$ cat src/rtl/apb_wait_slave_if.sv
// rtl/apb_wait_slave_if.sv - APB bus bundle between the master FSM and the wait-state completer
interface apb_wait_slave_if #(
  parameter int ADDR_W = 8,
  parameter int DATA_W = 8
);
  logic              PSEL;
  logic              PEN;
  logic              PWR;
  logic [ADDR_W-1:0] PADDR;
  logic [DATA_W-1:0] PWDAT;
  logic              PRDY;
  logic [DATA_W-1:0] PRDAT;
  logic              PSLVERR;
  logic              PROTERR;

  modport master (
    output PSEL, PEN, PWR, PADDR, PWDAT,
    input  PRDY, PRDAT, PSLVERR, PROTERR
  );

  modport slave (
    input  PSEL, PEN, PWR, PADDR, PWDAT,
    output PRDY, PRDAT, PSLVERR, PROTERR
  );
endinterface

$ cat src/rtl/apb_wait_slave.sv
// rtl/apb_wait_slave.sv - APB completer with register file, programmable wait states and error flags
module apb_wait_slave #(
  parameter int              ADDR_W       = 8,
  parameter int              DATA_W       = 8,
  parameter int              DEPTH        = 16,
  parameter int              WAIT_DEFAULT = 2,
  parameter logic [ADDR_W-1:0] CFG_ADDR   = {ADDR_W{1'b1}}
) (
  input  logic            PCLK,
  input  logic            PRST,
  apb_wait_slave_if.slave bus
);
  localparam int              IDX_W   = (DEPTH > 1) ? $clog2(DEPTH) : 1;
  localparam logic [ADDR_W-1:0] DEPTH_A = ADDR_W'(DEPTH);

  typedef enum logic [1:0] {IDLE = 2'd0, SETUP = 2'd1, ACCESS = 2'd2} state_t;

  state_t            state, state_n;
  logic [DATA_W-1:0] cnt;
  logic [DATA_W-1:0] wait_reg;
  logic [ADDR_W-1:0] addr_q;
  logic [DATA_W-1:0] wdat_q;
  logic              wr_q;
  logic              err_q;
  logic [DATA_W-1:0] rdat_q;
  logic              proterr_q;
  logic [DATA_W-1:0] mem [DEPTH];

  logic              latch;
  logic              ena_err;
  logic              abort;
  logic              addr_bad;
  logic              commit;
  logic [DATA_W-1:0] rd_val;

  // Only the latched address decides the response; live PADDR is ignored once in ACCESS.
  assign addr_bad    = (addr_q >= DEPTH_A) && (addr_q != CFG_ADDR);
  assign bus.PRDY    = (state == ACCESS) && bus.PSEL && bus.PEN && (cnt == '0);
  assign bus.PSLVERR = bus.PRDY && (addr_bad || err_q);
  assign bus.PRDAT   = rdat_q;
  assign bus.PROTERR = proterr_q;
  assign commit      = bus.PRDY && wr_q && !err_q && !addr_bad;

  // Read value captured at SETUP: storage, the wait register, or zero for unmapped addresses.
  always_comb begin
    rd_val = '0;
    if (bus.PADDR == CFG_ADDR) begin
      rd_val = wait_reg;
    end else if (bus.PADDR < DEPTH_A) begin
      rd_val = mem[bus.PADDR[IDX_W-1:0]];
    end
  end

  // Next-state decode plus the one-cycle strobes that steer the datapath.
  always_comb begin
    state_n = state;
    latch   = 1'b0;
    ena_err = 1'b0;
    abort   = 1'b0;
    case (state)
      IDLE: begin
        if (bus.PSEL && !bus.PEN) begin
          latch   = 1'b1;
          state_n = SETUP;
        end else if (bus.PSEL && bus.PEN) begin
          ena_err = 1'b1;
          state_n = ACCESS;
        end
      end
      SETUP: begin
        if (!bus.PSEL) begin
          state_n = IDLE;
        end else if (bus.PEN) begin
          state_n = ACCESS;
        end else begin
          latch = 1'b1;
        end
      end
      ACCESS: begin
        if (!(bus.PSEL && bus.PEN)) begin
          abort   = 1'b1;
          state_n = IDLE;
        end else if (cnt == '0) begin
          state_n = IDLE;
        end
      end
      default: state_n = IDLE;
    endcase
  end

  // State register.
  always_ff @(posedge PCLK) begin
    if (!PRST) begin
      state <= IDLE;
    end else begin
      state <= state_n;
    end
  end

  // Transfer latches, wait counter, config register, read data and sticky protocol flag.
  always_ff @(posedge PCLK) begin
    if (!PRST) begin
      cnt       <= '0;
      wait_reg  <= DATA_W'(WAIT_DEFAULT);
      addr_q    <= '0;
      wdat_q    <= '0;
      wr_q      <= 1'b0;
      err_q     <= 1'b0;
      rdat_q    <= '0;
      proterr_q <= 1'b0;
    end else begin
      if (latch) begin
        addr_q <= bus.PADDR;
        wdat_q <= bus.PWDAT;
        wr_q   <= bus.PWR;
        err_q  <= 1'b0;
        cnt    <= wait_reg;
        if (!bus.PWR) begin
          rdat_q <= rd_val;
        end
      end else if (ena_err) begin
        err_q     <= 1'b1;
        wr_q      <= bus.PWR;
        cnt       <= '0;
        proterr_q <= 1'b1;
        if (!bus.PWR) begin
          rdat_q <= '0;
        end
      end else if (abort) begin
        cnt       <= '0;
        proterr_q <= 1'b1;
      end else if ((state == ACCESS) && (cnt != '0)) begin
        cnt <= cnt - DATA_W'(1);
      end
      if (commit && (addr_q == CFG_ADDR)) begin
        wait_reg <= wdat_q;
      end
    end
  end

  // Storage writes; contents deliberately survive reset.
  always_ff @(posedge PCLK) begin
    if (PRST && commit && (addr_q < DEPTH_A)) begin
      mem[addr_q[IDX_W-1:0]] <= wdat_q;
    end
  end
endmodule

$ cat src/flat_wrapper.sv
// flat-port wrapper written by rule: the top's interface ports become plain ports
module apb_wait_slave_flat 
#(
  parameter int              ADDR_W       = 8,
  parameter int              DATA_W       = 8,
  parameter int              DEPTH        = 16,
  parameter int              WAIT_DEFAULT = 2,
  parameter logic [ADDR_W-1:0] CFG_ADDR   = {ADDR_W{1'b1}}
)
  (PCLK, PRST, bus_PSEL, bus_PEN, bus_PWR, bus_PADDR, bus_PWDAT, bus_PRDY, bus_PRDAT, bus_PSLVERR, bus_PROTERR);
  apb_wait_slave_if #(.ADDR_W(ADDR_W), .DATA_W(DATA_W)) bus_i ();
  input  logic PCLK;
  input  logic PRST;
  input wire logic [$bits(bus_i.PSEL)-1:0] bus_PSEL;
  input wire logic [$bits(bus_i.PEN)-1:0] bus_PEN;
  input wire logic [$bits(bus_i.PWR)-1:0] bus_PWR;
  input wire logic [$bits(bus_i.PADDR)-1:0] bus_PADDR;
  input wire logic [$bits(bus_i.PWDAT)-1:0] bus_PWDAT;
  output wire logic [$bits(bus_i.PRDY)-1:0] bus_PRDY;
  output wire logic [$bits(bus_i.PRDAT)-1:0] bus_PRDAT;
  output wire logic [$bits(bus_i.PSLVERR)-1:0] bus_PSLVERR;
  output wire logic [$bits(bus_i.PROTERR)-1:0] bus_PROTERR;
  assign bus_i.PSEL = bus_PSEL;
  assign bus_i.PEN = bus_PEN;
  assign bus_i.PWR = bus_PWR;
  assign bus_i.PADDR = bus_PADDR;
  assign bus_i.PWDAT = bus_PWDAT;
  assign bus_PRDY = bus_i.PRDY;
  assign bus_PRDAT = bus_i.PRDAT;
  assign bus_PSLVERR = bus_i.PSLVERR;
  assign bus_PROTERR = bus_i.PROTERR;
  apb_wait_slave #(.ADDR_W(ADDR_W), .DATA_W(DATA_W), .DEPTH(DEPTH), .WAIT_DEFAULT(WAIT_DEFAULT), .CFG_ADDR(CFG_ADDR)) u_core (.PCLK(PCLK), .PRST(PRST), .bus(bus_i));
endmodule
$ cat config.mk
export PLATFORM = ihp-sg13g2
export DESIGN_NAME = apb_wait_slave_flat
export DESIGN_NICKNAME = d
export VERILOG_FILES = /design/src/rtl/apb_wait_slave_if.sv /design/src/rtl/apb_wait_slave.sv /design/src/flat_wrapper.sv
export SDC_FILE = /design/constraint.sdc
export NUM_CORES = 1
export LEC_CHECK = 0
export BUFFER_PORTS_ARGS = -buffer_cell sg13g2_buf_2
export CORE_ASPECT_RATIO = 0.5
export CORE_MARGIN = 24
export CORE_UTILIZATION = 61
export DETAILED_ROUTE_END_ITERATION = 10
export PLACE_DENSITY = 0.82
export SETUP_SLACK_MARGIN = 0.02
export SLEW_MARGIN = 25
export SYNTH_ARGS = -nofsm -noshare
export SYNTH_HDL_FRONTEND = slang
export SYNTH_SLANG_ARGS = --single-unit
$ cat constraint.sdc
create_clock -name PCLK -period 1.8 [get_ports PCLK]
set_clock_uncertainty 0.05 [all_clocks]
set_input_delay 0 -clock PCLK [delete_from_list [all_inputs] [get_ports PCLK]]
set_output_delay 0 -clock PCLK [all_outputs]
set_load 0.05 [all_outputs]
---- After elaboration in Yosys (flattened, before gate mapping) ----
Memories as Yosys holds them, arrays and structs flattened.
Cells that the tools add are included.
storage, ports and cells
  register bits ........................... 45
  bits in latches ......................... 0
  RAM bits ................................ 128
  memory bits (read-only) ................. 0
  bits of input ports ..................... 21
  word-level logic and storage cells ...... 86
  memories ................................ 1
operators by class
  $add $sub $neg .......................... 1
  $mul .................................... 0
  div/mod/pow operators ................... 0
  magnitude comparators ................... 3
  equal/unequal tests ..................... 10
  shift operators ......................... 0
  mux-type cells .......................... 32
  bitwise gates (word level) .............. 2
  reductions and logical operators ........ 28
memory list
  name        words  bits a word  rd ports  clocked after memory_dff  write ports  RTL line              text
  u_core.mem  16     8            1         0                         1            apb_wait_slave.sv:27  logic [DATA_W-1:0] mem [DEPTH];
operators with widths
  operator                                                                 count
  8-bit two-way mux                                                        10
  8-bit == test, second input constant                                     2
  8-bit by 5-bit < comparator with 1-bit output, second input constant     2
  1-bit logical AND                                                        14
  1-bit two-way mux                                                        14
  2-bit two-way mux                                                        6
  8-bit by 5-bit >= comparator with 1-bit output, second input constant    1
  8-bit logical NOT                                                        1
  8-bit inequality test, second input constant                             1
  8-bit nonzero test                                                       1
  8-bit by 1-bit subtractor with 8-bit output, second input constant       1
  3-bit inequality test, second input constant                             2
  2-bit one-hot mux with 3 select lines                                    1
  3-bit AND reduction                                                      2
  2-bit inequality test, second input constant                             2
  2-bit nonzero test                                                       2
  4-bit nonzero test                                                       1
  1-bit logical NOT                                                        3
  3-bit by 1-bit inequality test with 1-bit output, second input constant  1
  2-bit by 1-bit == test with 1-bit output, second input constant          1
  2-bit == test, second input constant                                     1
  2-bit logical NOT                                                        1
  1-bit inverter                                                           2
  1-bit one-hot mux with 2 select lines                                    1
  other kinds (3)                                                          3

---- Longest topological paths before layout ----
Gate-level depths: netlist (run 1).
  word-level depth ........................ 11
  gate-level depth with buffers ........... 9
  depth with buffers taken out ............ 5

---- Worst setup path after synthesis (run 1) ----
Ideal clock, no wire load.
  path kind ............................... reg-to-reg
  start ................................... reg u_core.cnt[0]
  end ..................................... mem u_core.mem[14][0]
  library setup time ...................... 122 ps
  data arrival time ....................... 1268 ps
  setup slack ............................. 360 ps
  stages on the path, launching flop included .. 10
  path buffers ............................ 4
  period minus slack after synthesis ...... 1440 ps
  cells stage by stage .................... dfrbpq_1 -> nor3_2 -> and2_1 -> buf_8 -> nand3_1 -> buf_4 -> buf_16 -> nor4_2 -> buf_8 -> mux2_1
between the ends
  word-level cells in the longest chain between the ends .. 9
ends and longest elaborated chain
  item                                     RTL line               text
  start, declared                          apb_wait_slave.sv:19   logic [DATA_W-1:0] cnt;
  start signal, assigned                   apb_wait_slave.sv:117  cnt <= wait_reg;
  start signal, assigned                   apb_wait_slave.sv:133  cnt <= cnt - DATA_W'(1);
  8-bit logical NOT                        apb_wait_slave.sv:38   assign bus.PRDY = (state == ACCESS) && bus.PSEL && bus.PEN && (cnt == '0);
  1-bit logical AND                        apb_wait_slave.sv:38
  1-bit logical AND (3 in a row)           apb_wait_slave.sv:42   assign commit = bus.PRDY && wr_q && !err_q && !addr_bad;
  1-bit logical AND (2 in a row)           apb_wait_slave.sv:143  if (PRST && commit && (addr_q < DEPTH_A)) begin
  1-bit two-way mux                        apb_wait_slave.sv:143
  1-bit two-way mux (not written as such)  apb_wait_slave.sv:144  mem[addr_q[IDX_W-1:0]] <= wdat_q;
  end, declared                            apb_wait_slave.sv:27
Every way passes these cells.

---- Final worst setup path (run 1) ----
  start ................................... reg u_core.cnt[0]
  end ..................................... mem u_core.mem[8][5]
The elaborated chain is that of the path after synthesis.

==> results of run 1 <==
layer usage:
| metal | share of wire (%) | up-vias |
|---|---|---|
| Metal1 | - | 2857 |
| Metal2 | 51 | 2611 |
| Metal3 | 44 | 149 |
| Metal4 | 4.4 | 3 |
| Metal5 | 0.14 | - |
kinds of logic (layout without fill, tap and decap cells):
logic type,Yosys count,after routing,share of synthesized area [%]
AOI/OAI and AO/OA,64,64,4.210
xor gates and xnor gates,1,1,0.09465
buffers and inverters,72,195,5.147
DFF,173,173,55.27
muxes,178,178,26.27
other,1,173,0.04733
and+or+nand+nor,132,132,8.968
area by class of cell:
| cell class | instances | share of cell area, % |
|---|---|---|
| Timing Repair Buffer | 127 | 6.855 |
| Tie cell | 173 | 6.719 |
| Multi-Input combinational cell | 375 | 32.47 |
| Clock buffer | 49 | 8.049 |
| Inverter | 6 | 0.1748 |
| Sequential cell | 173 | 45.35 |
| Clock inverter | 13 | 0.3787 |
report_power, final:
group | switching (mW) | internal [mW]
combinational | 0.226 | 0.192
clock | 1.29 | 2.66
sequential | 0.0286 | 5.24
synth_stat cells, types with 11 or more instances:
cell      instances
a21o_1           13
a21oi_1          23
buf_1            38
buf_2            12
buf_8            12
dfrbpq_1        173
mux2_1          138
mux4_1           40
nand2_1          32
nand3_1          24
nor2_1           12
nor3_1           11
nor4_2           17
o21ai_1          20
repair_timing:
| action | in CTS | in global routing |
|---|---|---|
| setup endpoints to repair | 0 | 91 |
| gates resized for setup | 0 | 5 |
| setup buffers | 0 | 1 |
| endpoints found under the hold margin | 33 | 0 |
| hold buffers | 23 | 0 |
final timing paths:
check / endpoint / slack, ns
max: u_core.mem[8][5] / 0.15
min: u_core.wdat_q[2] / 0.14
max reg2reg: u_core.mem[8][5] / 0.15
min reg2reg: u_core.err_q / 0.25
worst register-to-register path, stage delays in order, from the launching register on:
cell,delay (ns)
dfrbpq_1,0.21
nor3_2,0.13
and2_1,0.18
nand3_1,0.10
buf_4,0.11
buf_1,0.17
nor4_2,0.20
buf_4,0.20
mux2_1,0.19
==> results.yml, run 1 <==
status:
  status: "complete, but fails checks"
  violations: "max-fanout violations"
min_path:
  holdPathStages: 4
  worstHoldStart: "bus_PWDAT[2]"
  hp-class: "in2reg"
global_routing:
  busiest_layer: "Metal2"
  use_metal2_pct: 21.14
  grt_pass1_vias: 6012
  antenna_found_initial: 0
  grt_usage_pct: 8.804
  grt_pass1_wl_um: 43810
  grt_use_metal3_pct: 14.33
  use_metal4_pct: 0.4147
  grt_remaining_overflow: 0
  grt_max_degree: 17
die:
  dieWidth_um: 272.2
  pin_count: 32
  coreArea_mm2: 0.02457
  row_count: 29
  nWellTaps: 0
  start_util_pct: 62.41
  die_area_mm2: 0.04359
  fp.dieH_um: 160.1
flow_run:
  maxCapViolCount: 0
clock_network:
  cts_tree: "built"
  cts_made_buffers: 49
  cts-root-buf: "buf_8"
  clockBufferDepth: 3
  clock_sinks: 173
  clock_latency_ns: 0.37
  cts_max_level: 5
  clkSlewWorstSetupHoldPaths_ns: 0.03
placed_design:
  placed_area_mm2: 0.01671
  gp_congestion: 0.4609
  portBuffers: 31
  dp_cells: 830
  hpwl_um: 20030
  post-place-ws_ns: 0.05362
final_layout:
  multi_input_area_mm2: 0.006067
  seq_area_mm2: 0.008475
  drive_above_1_share_pct: 13.54
  n_fill_cell: 872
  syn_to_final_growth_pct: 21.85
  diodes: 0
  layoutNonFillerInstCount: 916
  largest_reg_flops: 128
  stdcell_area_mm2: 0.01869
  final_core_util_pct: 76.05
  fin_nets: 926
  final_cell_mix: "dfrbpq_1, tiehi, mux2_1"
detailed_routing:
  dr_wl_metal4_um: 1252
  routed_wl_um: 28610
  routedWlPerCell_um: 31.23
  route.detailed.drc: 0
  dr.first_iter.drc_count: 349
  vias_per_cell: 6.135
  route.metal3.wl_um: 12680
  vias: 5620
  firstDrtPassIters: 4
  ant_nets: 0
  wl_metal2_um: 14640
worst_setup_path:
  worstSetupPathDepth: 8
  crit_start: "u_core.cnt[0]"
  cp.required_ns: 1.99
  crit_path_max_incr_delay_ns: 0.21
  rr_worst_depth: 8
  critical_path.slowest_cell: "dfrbpq_1"
  path_delay_family: "simple AND/OR/NAND/NOR gates"
  crit_path_start_kind: "flip-flop"
  r2r-start: "u_core.cnt[0]"
  critPathMaxFanout: 8
  cp_cell_sequence: "nor3_2 -> and2_1 -> nand3_1 -> buf_4 -> buf_1 -> nor4_2 -> buf_4 -> mux2_1"
  cp_common_cell: "buf_4"
  cp_num_buf_inv: 3
  end_kind: "flip-flop"
  criticalPathCategory: "reg2reg"
  arrival_ns: 1.85
yosys:
  synth_top_area_share_pct: 55.27
  synth.distinct_cells: 31
  ys.warnings.count: 1
  synth_cells: 621
  syn_avg_cell_area_um2: 24.69
  synth-seq-area-share_pct: 55.27
  ys_seq_elements: 173
  syn_area_mm2: 0.01534
  synth.largest_area_cell: "dfrbpq_1"
  synth_flop_cell: "dfrbpq_1"
  synth.top_cells.by_area: "dfrbpq_1, mux2_1, mux4_1"
timing:
  rsz0062_at_grt: "no"
  post-route-min-period_ns: 1.655
  slew_headroom_pct: 82.55
  tightest_slew_ns: 0.4374
  period_share_pct: 91.94
  hold_violations: 0
  setup_violations: 0
  slew_viol_final: 0
  fmax_mhz: 604.2
  hold-worst-slack_ns: 0.1350
  fin_tns_setup_ns: 0
  drv_fanout: 1
  worst_slack_ns: 0.1451
pwr:
  ir_drop_v: 0.008586
  p_leak_nw: 518.7
  powerDensity_mw_per_mm2: 516.0
  power_mw: 9.642
No activity file was read; power rests on OpenSTA's default activity.
==> inputs of run 2 (changes only) <==
PLACE_DENSITY = 0.8   (was 0.82)
REMOVE_ABC_BUFFERS = 1   (was not set)
==> run 2 against run 1 <==
Effect of this change: the flow still finishes with violations (max-fanout violations); via count grew 1.7%; routed wire length shrank 1.9%; first-iteration DRC count shrank 4.3%; cell area grew 0.74%; critical endpoint is now u_core.mem[6][4]; largest cell class unchanged; largest power group unchanged; highest routed layer unchanged.
==> results.yml, run 2 (synthesis results as in run 1) <==
global_routing:
  grt_pass1_vias: 6077
  antenna_found_initial: 0
  grt_remaining_overflow: 0
  grt_pass1_wl_um: 43710
  grt_max_degree: 17
  grt_usage_pct: 8.593
timing:
  post-route-min-period_ns: 1.695
  slew_headroom_pct: 82.51
  hold_violations: 0
  fmax_mhz: 589.9
  worst_slack_ns: 0.1047
  rsz0062_at_grt: "yes"
  period_share_pct: 94.18
  tightest_slew_ns: 0.4384
  slew_viol_final: 0
  drv_fanout: 1
  setup_violations: 0
clock_network:
  clock_latency_ns: 0.37
  clock_sinks: 173
  clockBufferDepth: 3
  cts-root-buf: "buf_8"
  cts_made_buffers: 49
  cts_max_level: 5
  clkSlewWorstSetupHoldPaths_ns: 0.03
  cts_tree: "built"
detailed_routing:
  firstDrtPassIters: 5
  dr_wl_metal4_um: 1119
  route.metal3.wl_um: 12600
  routedWlPerCell_um: 30.42
  routed_wl_um: 28050
  vias_per_cell: 6.197
  ant_nets: 0
  dr.first_iter.drc_count: 334
  vias: 5714
  route.detailed.drc: 0
  wl_metal2_um: 14320
min_path:
  hp-class: "in2reg"
pwr:
  powerDensity_mw_per_mm2: 511.6
  ir_drop_v: 0.008842
  p_leak_nw: 512.1
die:
  coreArea_mm2: 0.02457
  fp.dieH_um: 160.1
  start_util_pct: 62.41
  row_count: 29
  nWellTaps: 0
  die_area_mm2: 0.04359
  pin_count: 32
  dieWidth_um: 272.2
final_layout:
  stdcell_area_mm2: 0.01882
  drive_above_1_share_pct: 13.88
  fin_nets: 932
  layoutNonFillerInstCount: 922
  diodes: 0
  seq_area_mm2: 0.008475
  syn_to_final_growth_pct: 22.75
  final_core_util_pct: 76.61
  multi_input_area_mm2: 0.006075
  final_cell_mix: "dfrbpq_1, tiehi, mux2_1"
  n_fill_cell: 871
  largest_reg_flops: 128
worst_setup_path:
  crit_path_start_kind: "flip-flop"
  critPathMaxFanout: 8
  end_kind: "flip-flop"
  arrival_ns: 1.89
  cp.required_ns: 1.99
  r2r_slack_ns: 0.10
  criticalPathCategory: "reg2reg"
status:
  violations: "max-fanout violations"
  status: "complete, but fails checks"
placed_design:
  dp_cells: 833
  hpwl_um: 19310
  placed_area_mm2: 0.01675
  gp_congestion: 0.4479
  portBuffers: 31
  post-place-ws_ns: 0.02314
flow_run:
  maxCapViolCount: 0
run 2: cell types whose count changed in the layout (fill, tap and decap cells not counted), moves of 2 or more:
cell           change
buf_4              +4
buf_1              +2
buf_8              +3
dlygate4sd3_1      +2
buf_2              -5
run 2: repair_timing:
item                       CTS  global route
hold endpoints to repair    36             0
pin swaps                    0             0
cloned                       0             0
hold buffers                25             0
setup buffers                2             0
gates resized for setup      3            12
setup endpoints to repair   20           111
run 2: worst paths after layout:
check	from	endpoint	cells past startpoint
worst max-delay path	u_core.state[1]	u_core.mem[6][4]	7
worst min-delay path	bus_PWDAT[7]	u_core.wdat_q[7]	4
worst max register to register	u_core.state[1]	u_core.mem[6][4]	7
worst min register to register	u_core.mem[4][2]	u_core.mem[4][2]	1
run 2: layout make-up:
type | instances | area share (%)
tie | 173 | 6.670
multi-input combinational | 375 | 32.27
sequential | 173 | 45.02
timing repair buffer | 133 | 7.499
clock inverter | 13 | 0.3759
inverter | 6 | 0.1735
clock buffer | 49 | 7.990
run 2: through the flow:
stage	total power, mW	hold slack (ns)	TNS (ns)
4_1_cts	9.607	0.1163	0
3_3_place_gp	5.671	0.1317	0
2_1_floorplan	5.530	0.008720	-35.35
6_report	9.631	0.1352	0
5_1_grt	9.852	0.1196	0
3_5_place_dp	5.681	0.1314	0
run 2: worst max-delay path: stages, from the launching register on:
cell and delay [ns]:
dfrbpq_1 0.26, nor2b_2 0.19, and3_1 0.18, nand2_2 0.15, buf_2 0.20, nor4_2 0.21, buf_8 0.15, mux2_1 0.18
run 2: layer usage:
metal | global-route usage [%] | share of wire [%] | vias to the layer above
Metal5 | 0 | 0.029 | -
Metal4 | 0.3653 | 4.0 | 2
Metal2 | 20.66 | 51 | 2657
Metal1 | - | - | 2862
Metal3 | 14.04 | 45 | 193
run 2: report_power, final:
| part | total, mW | internal [mW] | switching (mW) |
|---|---|---|---|
| Sequential | 5.27 | 5.24 | 0.0250 |
| Combinational | 0.428 | 0.196 | 0.232 |
| Clock | 3.93 | 2.66 | 1.28 |
| Total | 9.63 | 8.10 | 1.53 |
==> inputs of run 3 (changes only) <==
RECOVER_POWER = 100   (was not set)
REMOVE_ABC_BUFFERS = not set   (was 1)
==> run 3 against run 2 <==
Effect of this change: fmax about the same; sequential power about the same; core utilization decreased by 0.98 points; the flow still finishes with violations (max-fanout violations); register-to-register slack about the same; non-clock buffer count decreased by 4; clock power about the same; critical path type unchanged; critical path depth unchanged.
==> results.yml, run 3 (synthesis results as in run 1) <==
pwr:
  p_leak_nw: 513.7
  power_mw: 9.617
  p_int_mw: 8.092
  seqPwrFrac_pct: 54.8
  ir_drop_v: 0.01571
  p_switching_mw: 1.524
  p_sw_share_pct: 15.85
  combinationalPowerShare_pct: 4.3
  p_clk_share_pct: 40.8
  powerDensity_mw_per_mm2: 517.5
worst_setup_path:
  arrival_ns: 1.90
  cp.required_ns: 2.00
  crit_path_start_kind: "flip-flop"
  critical_path.slowest_cell: "nor4_1"
  r2r-start: "u_core.addr_q[7]"
  r2r_slack_ns: 0.11
  end_kind: "flip-flop"
  rr_worst_depth: 7
  crit_path_max_incr_delay_ns: 0.27
  r2r_end: "u_core.mem[6][4]"
  path_delay_family: "simple AND/OR/NAND/NOR gates"
  criticalPathCategory: "reg2reg"
  critPathMaxFanout: 8
  cp_common_cell: "buf_2"
  cp_cell_sequence: "nor4_1 -> nand3_1 -> buf_2 -> buf_2 -> nor4_1 -> buf_2 -> mux2_1"
  cp_num_buf_inv: 3
die:
  pin_count: 32
  coreArea_mm2: 0.02457
  dieWidth_um: 272.2
  start_util_pct: 62.41
  row_count: 29
  fp.dieH_um: 160.1
  die_area_mm2: 0.04359
  nWellTaps: 0
timing:
  slew_viol_final: 0
  post-route-min-period_ns: 1.694
  drv_fanout: 1
  worst_slack_ns: 0.1061
  fin_tns_setup_ns: 0
  hold-worst-slack_ns: 0.1094
  rsz0062_at_grt: "no"
  slew_headroom_pct: 82.70
  fmax_mhz: 590.3
  setup_violations: 0
  tightest_slew_ns: 0.4338
  period_share_pct: 94.11
  hold_violations: 0
detailed_routing:
  routed_wl_um: 27770
  route.detailed.drc: 0
  firstDrtPassIters: 4
  route.metal3.wl_um: 12720
  highest_layer: "Metal5"
  dr_wl_metal4_um: 735
  ant_nets: 0
  vias: 5628
  vias_per_cell: 6.131
  routedWlPerCell_um: 30.25
  wl_metal2_um: 14300
  dr.first_iter.drc_count: 365
global_routing:
  grt_pass1_vias: 5964
  grt_remaining_overflow: 0
  grt_usage_pct: 8.503
  grt_max_degree: 17
  grt_pass1_wl_um: 42820
  antenna_found_initial: 0
final_layout:
  stdcell_area_mm2: 0.01858
  drive_above_1_share_pct: 11.44
  largest_reg_flops: 128
  final_core_util_pct: 75.63
  syn_to_final_growth_pct: 21.18
  final_cell_mix: "dfrbpq_1, tiehi, mux2_1"
  n_fill_cell: 935
  layoutNonFillerInstCount: 918
  diodes: 0
  fin_nets: 928
status:
  status: "complete, but fails checks"
  violations: "max-fanout violations"
clock_network:
  cts_tree: "built"
  cts_made_buffers: 49
  clkSlewWorstSetupHoldPaths_ns: 0.03
  clockBufferDepth: 3
  cts_max_level: 5
  clock_latency_ns: 0.38
  cts-root-buf: "buf_8"
  clock_sinks: 173
placed_design:
  hpwl_um: 19880
  dp_cells: 831
  post-place-ws_ns: 0.09145
  portBuffers: 31
  gp_congestion: 0.4554
  placed_area_mm2: 0.01673
min_path:
  worstHoldStart: "bus_PADDR[2]"
  min_to: "u_core.addr_q[2]"
  holdPathStages: 5
  hp-class: "in2reg"
flow_run:
  maxCapViolCount: 0
run 3: area by class of cell:
class                      count  area (um^2)  share of cell area (%)
tie                          173         1256                   6.756
sequential                   173         8475                   45.61
multi-input combinational    375         5982                   32.19
clock buffer                  49         1504                   8.094
timing repair buffer         129         1263                   6.796
inverter                       6        32.66                  0.1757
clock inverter                13        70.76                  0.3808
run 3: power groups by stage:
stage                     logic [mW]  clock network (mW)  registers (mW)
after floorplan                0.312                   0            5.30
after global placement         0.363                   0            5.32
after detailed placement       0.369                   0            5.32
after CTS                      0.402                3.94            5.27
after global routing           0.446                4.13            5.27
final                          0.416                3.93            5.27
run 3: what timing repair did:
action                                  4_1_cts  5_1_grt
gates resized for setup                       0        8
endpoints found under the setup margin        0       89
hold buffers                                 22        0
setup buffers                                 0        3
endpoints found under the hold margin        30        0
run 3: worst max path at each step:
stage                     startpoint                end  cells after the start
finish              u_core.addr_q[7]   u_core.mem[6][4]                      7
global route           u_core.cnt[3]   u_core.mem[6][7]                      8
CTS                  u_core.state[1]  u_core.mem[11][1]                      7
detailed placement   u_core.state[1]  u_core.mem[11][6]                      7
global placement     u_core.state[1]  u_core.mem[11][4]                      7
floorplan              u_core.cnt[0]  u_core.mem[14][0]                      9
run 3: worst reg2reg max path, stage delays in order (launching register included):
cell      delay (ns)
dfrbpq_1        0.20
nor4_1          0.27
nand3_1         0.13
buf_2           0.16
buf_2           0.18
nor4_1          0.18
buf_2           0.19
mux2_1          0.20
run 3: layer usage:
layer | vias to the layer above | GRT usage (%)
Metal5 | - | 0
Metal4 | 4 | 0.2271
Metal3 | 150 | 13.96
Metal2 | 2618 | 20.49
Metal1 | 2856 | -
